--- config.mk ---
export PLATFORM = asap7
export DESIGN_NAME = flag_frame_tx
export DESIGN_NICKNAME = d
export VERILOG_FILES = /design/src/rtl/flag_frame_pkg.sv /design/src/rtl/zero_stuffer.sv /design/src/rtl/flag_frame_tx.sv
export SDC_FILE = /design/constraint.sdc
export NUM_CORES = 1
export LEC_CHECK = 0
export ABC_AREA = 1
export BUFFER_PORTS_ARGS = -buffer_cell BUFx4_ASAP7_75t_R
export CORE_AREA = 1 1 8.7 8.9
export CORNER = TC
export CTS_CLUSTER_SIZE = 40
export DETAILED_ROUTE_END_ITERATION = 10
export DIE_AREA = 0 0 9.7 9.9
export PLACE_DENSITY_LB_ADDON = 0.15
export SLEW_MARGIN = 10
export SYNTH_ARGS = -nofsm -noshare
export SYNTH_HDL_FRONTEND = slang
export SYNTH_SLANG_ARGS = --single-unit
--- constraint.sdc ---
# times in ps, capacitances in fF
create_clock -name clk -period 525 [get_ports clk]
set_input_delay 26.25 -clock clk [delete_from_list [all_inputs] [get_ports clk]]
set_output_delay 26.25 -clock clk [all_outputs]
set_load 1 [all_outputs]
--- src/rtl/flag_frame_pkg.sv ---
// Shared types and constants for the flag-delimited serial transmitter.
package flag_frame_pkg;

  typedef enum logic [2:0] {
    ST_IDLE  = 3'd0,
    ST_FLAG  = 3'd1,
    ST_DATA  = 3'd2,
    ST_STUFF = 3'd3,
    ST_GAP   = 3'd4
  } state_t;

  localparam logic [6:0] FLAG_PATTERN = 7'b0111110;
  localparam int         FLAG_LEN     = 7;
  localparam int         STUFF_RUN    = 4;

  // Flag bit number idx, sent MSB-first (idx 0 is the leading zero).
  function automatic logic flag_bit(input logic [2:0] idx);
    return FLAG_PATTERN[3'd6 - idx];
  endfunction

endpackage

--- src/rtl/zero_stuffer.sv ---
// Counts consecutive payload ones and requests a stuffed zero after a run of STUFF_RUN.
module zero_stuffer
  import flag_frame_pkg::*;
(
  input  logic clk,
  input  logic rst,
  input  logic clr,
  input  logic bit_valid,
  input  logic bit_in,
  output logic stuff_req
);

  logic [2:0] ones_run;

  // The request fires on the bit that completes the run, so the zero follows it directly.
  assign stuff_req = bit_valid & bit_in & (ones_run == 3'(STUFF_RUN - 1));

  always_ff @(posedge clk or posedge rst) begin
    if (rst) begin
      ones_run <= 3'd0;
    end else if (clr) begin
      ones_run <= 3'd0;
    end else if (bit_valid) begin
      ones_run <= bit_in ? ones_run + 3'd1 : 3'd0;
    end
  end

endmodule

--- src/rtl/flag_frame_tx.sv ---
// Serial frame transmitter: 7-bit start flag, then payload MSB-first on j, idle-high.
// Zero-stuffing is compiled in only when FLAG_FRAME_TX_STUFF_EN is defined.
module flag_frame_tx
  import flag_frame_pkg::*;
#(
  parameter int DATA_W   = 8,
  parameter int IDLE_GAP = 2
) (
  input  logic              clk,
  input  logic              rst,
  input  logic [DATA_W-1:0] data_in,
  input  logic              valid,
  output logic              ready,
  output logic              j,
  output logic              busy,
  output logic              done
);

  localparam int IDX_W = (DATA_W > 1) ? $clog2(DATA_W) : 1;
  localparam int GAP_W = $clog2(IDLE_GAP + 1);

  state_t              state_reg;
  logic [2:0]          flag_idx_reg;
  logic [IDX_W-1:0]    data_idx_reg;
  logic [GAP_W-1:0]    gap_cnt_reg;
  logic [DATA_W-1:0]   shreg;
  logic [DATA_W-1:0]   shifted;
  logic                last_reg;
  logic                j_reg;
  logic                done_reg;
  logic                stuff_req;

  assign shifted = shreg << 1;
  assign ready   = (state_reg == ST_IDLE);
  assign busy    = (state_reg != ST_IDLE);
  assign j       = j_reg;
  assign done    = done_reg;

`ifdef FLAG_FRAME_TX_STUFF_EN
  zero_stuffer u_stuffer (
    .clk       (clk),
    .rst       (rst),
    .clr       ((state_reg == ST_FLAG) || (state_reg == ST_STUFF)),
    .bit_valid (state_reg == ST_DATA),
    .bit_in    (shreg[DATA_W-1]),
    .stuff_req (stuff_req)
  );
`else
  assign stuff_req = 1'b0;
`endif

  // j and state move together: each edge loads the bit belonging to the state being entered.
  always_ff @(posedge clk or posedge rst) begin
    if (rst) begin
      state_reg    <= ST_IDLE;
      flag_idx_reg <= 3'd0;
      data_idx_reg <= '0;
      gap_cnt_reg  <= '0;
      shreg        <= '0;
      last_reg     <= 1'b0;
      j_reg        <= 1'b1;
      done_reg     <= 1'b0;
    end else begin
      done_reg <= 1'b0;
      case (state_reg)
        ST_IDLE: begin
          if (valid) begin
            state_reg    <= ST_FLAG;
            flag_idx_reg <= 3'd0;
            shreg        <= data_in;
            j_reg        <= flag_bit(3'd0);
          end
        end
        ST_FLAG: begin
          if (flag_idx_reg == 3'(FLAG_LEN - 1)) begin
            state_reg    <= ST_DATA;
            data_idx_reg <= IDX_W'(DATA_W - 1);
            j_reg        <= shreg[DATA_W-1];
          end else begin
            flag_idx_reg <= flag_idx_reg + 3'd1;
            j_reg        <= flag_bit(flag_idx_reg + 3'd1);
          end
        end
        ST_DATA: begin
          shreg    <= shifted;
          last_reg <= (data_idx_reg == '0);
          if (data_idx_reg != '0) begin
            data_idx_reg <= data_idx_reg - IDX_W'(1);
          end
          if (stuff_req) begin
            state_reg <= ST_STUFF;
            j_reg     <= 1'b0;
          end else if (data_idx_reg == '0) begin
            state_reg   <= ST_GAP;
            gap_cnt_reg <= GAP_W'(IDLE_GAP - 1);
            j_reg       <= 1'b1;
            done_reg    <= 1'b1;
          end else begin
            j_reg <= shifted[DATA_W-1];
          end
        end
        ST_STUFF: begin
          // last_reg remembers whether the run ended on payload bit 0.
          if (last_reg) begin
            state_reg   <= ST_GAP;
            gap_cnt_reg <= GAP_W'(IDLE_GAP - 1);
            j_reg       <= 1'b1;
            done_reg    <= 1'b1;
          end else begin
            state_reg <= ST_DATA;
            j_reg     <= shreg[DATA_W-1];
          end
        end
        ST_GAP: begin
          j_reg <= 1'b1;
          if (gap_cnt_reg == '0) begin
            state_reg <= ST_IDLE;
          end else begin
            gap_cnt_reg <= gap_cnt_reg - GAP_W'(1);
          end
        end
        default: begin
          state_reg <= ST_IDLE;
          j_reg     <= 1'b1;
        end
      endcase
    end
  end

endmodule

==> metrics.txt, run 1 <==
R2R cell count 6; RSZ-0062 raised after global routing false; top cells by area, synth DFFASRHQNx1 38%, AOI21x1 6.9%, NAND2x2 6.7%; final cycle utilization of the critical path approximately 55%; Final Hold Vio Count 0; Unique masters post-synth 26; Clock Sinks 22; vias per cell around 5.4; Worst slew margin around two thirds; Initial Utilization 37.80%; P_leak approximately 16 nW; vias 1,323; power per cell area between 10,000 and 15,000 nW/um2; Fmax 3440 MHz; largest net degree at the start of global routing 23; DRT antenna net count 0; crit path from state_reg[2]$_DFFE_PP0P_; Max-cap violations 0; Post-Route WL approximately 340 um; CP Max Fanout 19; chip width between 9 and 10 um; non-filler cells, final approximately 250; share of cells above drive strength 1 approximately a quarter; vias in the first global route 1,300; Worst setup SP type flop; worst-margin pin slew between 100 and 150 ps; clock transition at the registers of the reported paths ~36 ps; skew final about 3.9 ps; Post-CTS Setup Bufs 0; Top Ports 15; DP Wirelength around 280 um; outcome completed; DR iter-0 viols 37; core footprint 57.97 um2; wire per inst ~1.4 um; Clock Path Buffers 2; Synth top area share between 30% and 40%; required time of the worst setup path 573 ps; TritonCTS clock tree built; Setup crit end data_idx_reg[0]$_DFFE_PP0P_; leading area contributor after synthesis DFFASRHQNx1; row count 28; setup violators final 0; Final min period 290.7 ps; Worst setup EP type flop; Ys Warns 1; ANT cells 0; number of buffers added on ports 14; synthesis-to-finish area growth 17.36%; Initial DRT Pass Iterations 2; fin util approximately 44%; Worst-Skew Late Latency between 40 and 50 ps; placed insts about 240; Hold Crit Class input pin to asynchronous set/reset pin; r2r setup slk ~230 ps; Max VDD drop 2288 uV; Mean Syn Cell Area ~0.14 um2; Die ar. a little under 100 um2; Biggest register shreg; first-pass GRT wire length 593 um; clock buffer count from CTS 3; clock root buffer BUFx2; RR Startpoint state_reg[2]$_DFFE_PP0P_; gr usage total approximately 4.8%; Synth Cell Area 21.91 um2; Post-Syn Instances around 150; Largest register FFs 8; Die Ht between 9 and 10 um; max-slew violations 0; Crit Path Class flop to flop; FF-to-FF End data_idx_reg[0]$_DFFE_PP0P_; GR Overflow Total 0; DRC Markers 0; Setup TNS 0 ps; Yosys reg bits 22; Routability Congestion 0.4999; number of H-tree levels 1; Worst Path Arrival around 340 ps; Final #Nets slightly above 200; sequential area share after synthesis a little under two fifths
==> Yosys cell counts <==
library cell  instances
NAND2x1              14
AO21x1                9
INVx2                 1
OAI21x1               9
NOR2x2                5
AOI22x1               1
AND2x2               10
DFFASRHQNx1          22
BUFx6f                2
BUFx12f               1
AOI21x1              13
BUFx2                 1
AND3x1                4
NAND3x1               8
INVx5                 1
NOR2x1               14
TIEHIx1               1
OR3x1                 2
INVx3                 1
INVx6                 1
INVx1                19
NAND3x2               1
NOR3x1                2
NAND2x2              10
AO22x1                1
XOR2x2                1
==> layout by cell type (no fill, tap or decap), types with 2 or more instances in the layout <==
cell         count
DFFASRHQNx1     22
TIEHIx1         22
INVx1           19
NOR2x1          14
NAND2x1         14
BUFx4           14
AOI21x1         13
NAND2x2         10
AND2x2          10
AO21x1           9
OAI21x1          9
NAND3x1          8
NOR2x2           5
BUFx2            5
AND3x1           4
NOR3x1           2
OR3x1            2
==> how the worst min path moves through the flow <==
stage | startpoint | endpoint | slack (ps) | cells past startpoint
6_report | rst | shreg[0]$_DFFE_PP0P_ | 9 | 3
5_1_grt | rst | shreg[2]$_DFFE_PP0P_ | 6 | 3
4_1_cts | rst | data_idx_reg[2]$_DFFE_PP0P_ | 7 | 3
3_5_place_dp | gap_cnt_reg[1]$_DFFE_PP0P_ | gap_cnt_reg[1]$_DFFE_PP0P_ | 57 | 1
3_3_place_gp | gap_cnt_reg[1]$_DFFE_PP0P_ | gap_cnt_reg[1]$_DFFE_PP0P_ | 57 | 1
2_1_floorplan | data_in[0] | shreg[0]$_DFFE_PP0P_ | 33 | 1
==> logic make-up after synthesis <==
| logic type | Yosys count | share of synthesized area (%) |
|---|---|---|
| and+or+nand+nor | 70 | 36.19 |
| AOI/OAI and AO/OA | 33 | 16.57 |
| buffers and inverters | 27 | 8.250 |
| DFF | 22 | 38.06 |
| xor gates and xnor gates | 1 | 0.7319 |
| other | 1 | 0.1996 |
==> cell type report <==
type	count	area [um2]
Fill cell	307	32.25
Multi-Input combinational cell	104	11.72
Sequential cell	22	8.340
Timing Repair Buffer	17	1.662
Tap cell	56	1.633
Inverter	23	1.181
Tie cell	22	0.9623
Clock buffer	3	0.2187
==> metal layers <==
metal / up-vias / GRT usage (%) / routed length, um
M7: - / 0 / 0
M6: 0 / 0 / 0
M5: 0 / 1.847 / 13
M4: 15 / 1.075 / 12
M3: 37 / 10.18 / 178
M2: 734 / 10.11 / 137
M1: 537 / - / -
==> stage by stage <==
stage	cell area [um2]	total power [W]	hold WS (ps)	setup slack, ps
final	25.72	0.0003231	8.582	234.3
after CTS	25.72	0.0003261	7.496	233.7
after global routing	25.72	0.0003378	6.360	223.1
after floorplan	22.83	0.0002875	32.99	280.1
after global placement	25.35	0.0003026	57.16	238.9
after detailed placement	25.35	0.0003058	57.24	234.0
==> timing repair <==
item                      in CTS  in global routing
gates resized for setup        0                  0
hold buffers                   2                  0
hold endpoints to repair       2                  0
==> power by group <==
part | internal [W] | total (W) | leakage [nW] | switching [W]
combinational | 0.0000772 | 0.000195 | 12.0 | 0.000117
clock | 0.00000600 | 0.0000204 | 0.205 | 0.0000144
sequential | 0.0000789 | 0.000108 | 3.76 | 0.0000291
total | 0.000162 | 0.000323 | 16.0 | 0.000161
==> worst max-delay path, cell delays in order (launching register included) <==
cell and delay, ps:
DFFASRHQNx1 109, NAND2x2 37, NOR2x2 49, NAND2x2 39, NAND2x1 24, OAI21x1 22, NAND2x2 11
No activity file was read; power rests on OpenSTA's default activity.
==> inputs of run 2 (changes only) <==
--- a/config.mk
+++ b/config.mk
@@ -5,13 +5,13 @@
 export SDC_FILE = /design/constraint.sdc
 export NUM_CORES = 1
 export LEC_CHECK = 0
-export ABC_AREA = 1
+export ABC_AREA = 0
 export BUFFER_PORTS_ARGS = -buffer_cell BUFx4_ASAP7_75t_R
-export CORE_AREA = 1 1 8.7 8.9
+export CORE_AREA = 1 1 8.1 8.3
 export CORNER = TC
 export CTS_CLUSTER_SIZE = 40
 export DETAILED_ROUTE_END_ITERATION = 10
-export DIE_AREA = 0 0 9.7 9.9
+export DIE_AREA = 0 0 9.1 9.3
 export PLACE_DENSITY_LB_ADDON = 0.15
 export SLEW_MARGIN = 10
 export SYNTH_ARGS = -nofsm -noshare
==> constraint.sdc (replaced) <==
# times in ps, capacitances in fF
create_clock -name clk -period 250 [get_ports clk]
set_input_delay 12.5 -clock clk [delete_from_list [all_inputs] [get_ports clk]]
set_output_delay 12.5 -clock clk [all_outputs]
set_load 1 [all_outputs]
==> metrics.txt, run 2 <==
number of buffers added on ports 14 (unchanged); Clock Sinks 22 (unchanged); Crit Path Class flop to flop; M4 usage 1.509% (+0.43 points); DR iter-0 viols 36 (-2.7%); Largest register FFs 8 (unchanged); synthesis-to-finish area growth 28.21%; area of the multi-input gates 8.413 um2 (-28%); row count 26 (-7.1%); Post-Route WL 331 um (-3.2%); largest family of logic cells by synthesized area compound AO/OA/AOI/OAI gates; M2 usage 12.05% (+1.9 points); vias per cell 5.573 (+4.1%); post-synthesis simple-gate area fraction 20.09% (-16 points); sum of buffers and inverters on the critical path 2 (+2); clock root buffer BUFx2; RSZ-0062 raised after global routing true; Routability Congestion 0.5421 (+8.4%); Biggest register shreg; setup violators final 1 (+1); slowest CP cell DFFASRHQNx1; Worst slew margin 69.59% (+4.2 points); Worst Path Arrival 282 ps (-57 ps); Adder-Cell Fraction of Synth Area 0% (unchanged); share of cells above drive strength 1 40.00% (+13 points); gr usage total 5.225% (+0.44 points); largest net degree at the start of global routing 16 (-30%); chip width 9.100 um (-6.2%); Mean Syn Cell Area 0.1457 um2 (+2.4%); worst-margin pin slew 97.30 ps (-13.53 ps); Power Total 0.0006081 W (+88%); Initial DRT Pass Iterations 3 (+1); Post-Syn Instances 127 (-18%); r2r setup slk -2 ps (-236 ps); required time of the worst setup path 280 ps (-293 ps); Reg area 8.340 um2 (unchanged); Final min period 251.7 ps (-38.97 ps); Fmax 3973 MHz (+15%); Crit path max-delay family simple AND/OR/NAND/NOR gates; Worst setup SP type flop; Post-synth top cells 22 x DFFASRHQNx1, 16 x INVx1, 14 x NAND2x1; core footprint 49.66 um2 (-14%); final cycle utilization of the critical path 100.7% (+45 points); sequential area share after synthesis 45.07% (+7.0 points); CP Max Fanout 4 (-15); Final #Nets 192 (-5.9%); Most used DFF post-synth DFFASRHQNx1; most frequent cells in the layout 22 x DFFASRHQNx1, 22 x TIEHIx1, 15 x INVx1, 15 x BUFx3, 14 x BUFx4; P_leak 16.59 nW (+4.0%); most used routing layer M2; pre-CTS setup slack 1.425 ps (-232.5 ps); fillers 267 (-13%); Die ar. 84.63 um2 (-12%); vias 1,293 (-2.3%); outcome complete, but fails checks; Worst-Skew Late Latency 51 ps (+4 ps); ANT cells 0 (unchanged); Final Hold Vio Count 0 (unchanged); DRT antenna net count 0 (unchanged); clock transition at the registers of the reported paths 44 ps (+8 ps); DRC Markers 0 (unchanged); P_sw 0.0002399 W (+49%); clock buffer count from CTS 3 (unchanged); TritonCTS clock tree built; vias in the first global route 1,260 (-3.1%); Yosys reg bits 22 (unchanged); share of total power in the clock network 8.1% (+1.8 points); max-slew violations 0 (unchanged); Die Ht 9.300 um (-6.1%); Clock Path Buffers 2 (unchanged); M3 usage 10.03% (-0.16 points); Unique masters post-synth 31 (+19%); FF-to-FF End j$_DFFE_PP1P_; crit-path cells NAND2x2 > BUFx3 > OR3x1 > INVx1 > OR5x1 > AOI22x1; most frequent cell after synthesis DFFASRHQNx1; Hold Crit Class input pin to asynchronous set/reset pin; failing checks negative setup slack; number of H-tree levels 1 (unchanged); Sequential Power Share 32.6% (-0.8 points); skew final 6.512 ps (+2.566 ps); Top Ports 15 (unchanged); Synth Cell Area 18.50 um2 (-16%); leading area contributor after synthesis DFFASRHQNx1; Sw Share 39.45% (-10 points); DP Wirelength 260 um (-6.1%); power per cell area 25,630 nW/um2 (+100%); complex-gate fraction of the synthesized area 24.03% (+7.5 points); Initial Utilization 37.26% (-0.54 points); wire per inst 1.427 um (+3.0%); top cells by area, synth DFFASRHQNx1 45%, OA211x2 6.9%, NAND2x1 6.6%; GR Overflow Total 0 (unchanged); Max-cap violations 0 (unchanged); XOR/XNOR Fraction of Synth Area 0.8668% (+0.13 points); max incr delay on CP 81 ps (-27 ps); R2R cell count 6 (unchanged); Synth top area share 45.07% (+7.0 points); Comb power frac 59.3% (-1.0 points); first-pass GRT wire length 545 um (-8.1%); RR Startpoint state_reg[2]$_DFFE_PP0P_; setup ws final -1.711 ps (-236.0 ps); Internal Power 0.0003682 W (+130%); Worst setup EP type flop; Ys Warns 1 (unchanged); async set-reset flop share out of synthesis 100.0% (unchanged); Max VDD drop 4448 uV (+94%)
run 2: cells by family (layout without fill, tap and decap cells):
family,Yosys count,in the layout
AOI/OAI and AO/OA,39,39
other,1,22
and+or+nand+nor,39,39
xor gates and xnor gates,1,1
buffers and inverters,25,57
DFF,22,22
run 2: power by group through the flow:
stage | clock network [W] | logic [W] | registers [W]
final | 0.0000491 | 0.000361 | 0.000198
after floorplan | 0 | 0.000284 | 0.000202
after CTS | 0.0000501 | 0.000359 | 0.000198
after global routing | 0.0000531 | 0.000378 | 0.000202
after global placement | 0 | 0.000345 | 0.000202
after detailed placement | 0 | 0.000349 | 0.000203
run 2: worst reg2reg max path, stage delays in order (launching register included):
cell and delay (ps):
DFFASRHQNx1 81, NAND2x2 24, BUFx3 22, OR3x1 23, INVx1 14, OR5x1 49, AOI22x1 17
run 2: cell type report:
cell class,instances,area share (%)
Timing Repair Buffer,34,13.40
Tie cell,22,4.057
Multi-Input combinational cell,79,35.46
Clock inverter,1,0.3073
Tap cell,52,6.392
Inverter,19,4.302
Sequential cell,22,35.16
Clock buffer,3,0.9219
run 2: per-layer routing:
layer	vias to the layer above	wire length, um
M3	49	160
M1	509	-
M2	723	137
M5	0	12
M7	-	0
M4	12	21
M6	0	0
run 2: how the worst max path moves through the flow:
stage                        startpoint             to  slack [ps]  cells past startpoint
6_report       state_reg[2]$_DFFE_PP0P_  j$_DFFE_PP1P_          -2                      6
5_1_grt        state_reg[2]$_DFFE_PP0P_  j$_DFFE_PP1P_          -6                      7
4_1_cts        state_reg[2]$_DFFE_PP0P_  j$_DFFE_PP1P_        -0.2                      6
3_5_place_dp   state_reg[2]$_DFFE_PP0P_  j$_DFFE_PP1P_           1                      6
3_3_place_gp   state_reg[0]$_DFFE_PP0P_  j$_DFFE_PP1P_           4                      5
2_1_floorplan  state_reg[0]$_DFFE_PP0P_  j$_DFFE_PP1P_         -19                      8
run 2: timing repair:
action                                  in CTS  in global routing
hold endpoints to repair                    10                  1
gates resized for setup                      0                  3
pin swaps                                    3                  3
setup buffers                                2                  0
endpoints found under the setup margin       2                 13
cloned                                       0                  0
hold buffers                                 3                  1
run 2: metrics by stage:
stage | TNS (ps) | hold WS [ps] | util (%) | cell area [um2] | instances
2_1_floorplan | -134.4 | 22.59 | - | 19.42 | 148
3_3_place_gp | 0 | 44.95 | 46.04 | 22.86 | 222
3_5_place_dp | 0 | 47.18 | 46.04 | 22.86 | 222
4_1_cts | -0.1842 | 0.9750 | 47.42 | 23.55 | 231
5_1_grt | -39.81 | 0.05317 | 47.77 | 23.72 | 232
6_report | -1.711 | 0.05384 | 47.77 | 23.72 | 232
==> inputs of run 3 (changes only) <==
--- a/config.mk
+++ b/config.mk
@@ -13,6 +13,7 @@
 export DETAILED_ROUTE_END_ITERATION = 10
 export DIE_AREA = 0 0 9.1 9.3
 export PLACE_DENSITY_LB_ADDON = 0.15
+export REMOVE_ABC_BUFFERS = 1
 export SLEW_MARGIN = 10
 export SYNTH_ARGS = -nofsm -noshare
 export SYNTH_HDL_FRONTEND = slang
==> metrics.txt, run 3 (synthesized netlist as in run 2, its figures left out) <==
outcome complete, but fails checks; failing checks negative setup slack; Max VDD drop 4407 uV (-0.91%); first-pass GRT wire length 563 um (+3.3%); WL M4 20 um (-4.8%); Clock Sinks 22 (unchanged); Sw Share 38.05% (-1.4 points); Fmax 3992 MHz (+0.49%); GR Overflow Total 0 (unchanged); FF-to-FF End shreg[1]$_DFFE_PP0P_; synthesis-to-finish area growth 30.34%; clock buffer count from CTS 3 (unchanged); Sequential Power Share 31.3% (-1.3 points); Final Hold Slack 5.515 ps (+5.461 ps); final cycle utilization of the critical path 100.2% (-0.49 points); setup ws final -0.4854 ps (+1.226 ps); most frequent cells in the layout 22 x DFFASRHQNx1, 22 x TIEHIx1, 19 x BUFx3; Clock Path Buffers 2 (unchanged); required time of the worst setup path 279 ps (about the same); Final min period 250.5 ps (-1.226 ps); Top Ports 15 (unchanged); Post-Route WL 340 um (+2.7%); Worst setup EP type flop; Worst Path Arrival 280 ps (-2 ps); M2 wire length 140 um (+2.2%); gr usage total 5.286% (+0.060 points); routed wl M3 167 um (+4.4%); DR iter-0 viols 10 (-72%); Worst-Skew Late Latency 48 ps (-3 ps); share of total power in the clock network 9.2% (+1.1 points); number of H-tree levels 1 (unchanged); Biggest register shreg; Final Hold Vio Count 0 (unchanged); DRT antenna net count 0 (unchanged); Largest register FFs 8 (unchanged); worst-margin pin slew 107.0 ps (+9.667 ps); DP Wirelength 265.7 um (+2.2%); Hold Crit Class input pin to asynchronous set/reset pin; vias in the first global route 1,261 (+0.079%); RSZ-0062 raised after global routing true; R2R cell count 7 (+1); Worst slew margin 66.57% (-3.0 points); RR Startpoint state_reg[0]$_DFFE_PP0P_; Die Ht 9.300 um (unchanged); clock transition at the registers of the reported paths 38 ps (-6 ps); fin util 48.56% (+0.79 points); share of cells above drive strength 1 40.44% (+0.44 points); Initial Utilization 37.26% (unchanged); Crit Path Class flop to flop; core footprint 49.66 um2 (unchanged); Comb power frac 59.5% (+0.2 points); wire per inst 1.447 um (+1.4%); ANT cells 0 (unchanged); Initial DRT Pass Iterations 3 (unchanged); r2r setup slk -0.5 ps (about the same); setup violators final 1 (unchanged); vias 1,337 (+3.4%); Die ar. 84.63 um2 (unchanged); P_sw 0.0002398 W (about the same); DRC Markers 0 (unchanged); Final #Nets 195 (+1.6%); power per cell area 26,130 nW/um2 (+1.9%); skew final 3.816 ps (-2.695 ps); largest net degree at the start of global routing 16 (unchanged); chip width 9.100 um (unchanged); row count 26 (unchanged); number of buffers added on ports 14 (unchanged); P_leak 17.03 nW (+2.6%); max-slew violations 0 (unchanged); vias per cell 5.689 (+2.1%); clock root buffer BUFx2; TritonCTS clock tree built; Worst setup SP type flop; Internal Power 0.0003904 W (+6.0%); Routability Congestion 0.5299 (-2.3%); CP Max Fanout 7 (+3); Max-cap violations 0 (unchanged)
## run 3: changes by cell type in the layout (fill, tap and decap cells not counted), sizes merged
cell	delta
INV	-1
BUF	+4
## run 3: stage by stage
stage	power (W)	worst slack, ps	setup TNS (ps)	instance area (um2)	std cells
global route	0.0006525	-5.667	-36.14	24.12	235
floorplan	0.0004558	-16.15	-93.24	18.63	142
global placement	0.0005592	2.340	0	23.21	226
CTS	0.0006229	0.2826	0	23.82	233
finish	0.0006302	-0.4854	-0.4854	24.12	235
detailed placement	0.0005627	1.200	0	23.21	226
## run 3: worst max-delay path by stage
stage,start,endpoint
after floorplan,state_reg[2]$_DFFE_PP0P_,j$_DFFE_PP1P_
after global placement,state_reg[0]$_DFFE_PP0P_,shreg[6]$_DFFE_PP0P_
after detailed placement,state_reg[0]$_DFFE_PP0P_,shreg[1]$_DFFE_PP0P_
after CTS,state_reg[2]$_DFFE_PP0P_,shreg[1]$_DFFE_PP0P_
after global routing,state_reg[0]$_DFFE_PP0P_,shreg[1]$_DFFE_PP0P_
final,state_reg[0]$_DFFE_PP0P_,shreg[1]$_DFFE_PP0P_
## run 3: power groups by stage
stage,Sequential [W],Combinational [W],Clock (W)
after floorplan,0.000209,0.000247,0
after global placement,0.000200,0.000359,0
after detailed placement,0.000202,0.000361,0
after CTS,0.000197,0.000365,0.0000600
after global routing,0.000200,0.000391,0.0000615
final,0.000197,0.000375,0.0000579
## run 3: layout make-up
cell class	count	area, um2
repair buffers	37	3.455
multi-input cells	79	8.427
fillers	281	25.54
inverters	19	1.021
well taps	52	1.516
clock buffers	4	0.3937
tie cells	22	0.9623
flip-flops and latches	22	8.340
## run 3: worst max-delay path, cell delays in order, from the launching register on
cell and delay (ps):
DFFASRHQNx1 75, NAND2x2 19, OR2x6 34, INVx11 9, NAND2x2 11, AND3x4 30
OA211x2 38, AOI21x1 14
## run 3: routing by layer
metal	part of all wire (%)	GRT usage, %	vias up
M1	-	-	515
M2	41	12.23	753
M3	49	10.47	55
M4	5.9	1.308	14
M5	3.5	1.752	0
M6	0	0	0
M7	0	0	-
## run 3: repair_timing
| item | 4_1_cts | 5_1_grt |
|---|---|---|
| hold endpoints to repair | 11 | 0 |
| setup buffers | 0 | 2 |
| pin swaps | 1 | 11 |
| endpoints found under the setup margin | 1 | 9 |
| hold buffers | 3 | 0 |
| gates resized for setup | 0 | 2 |
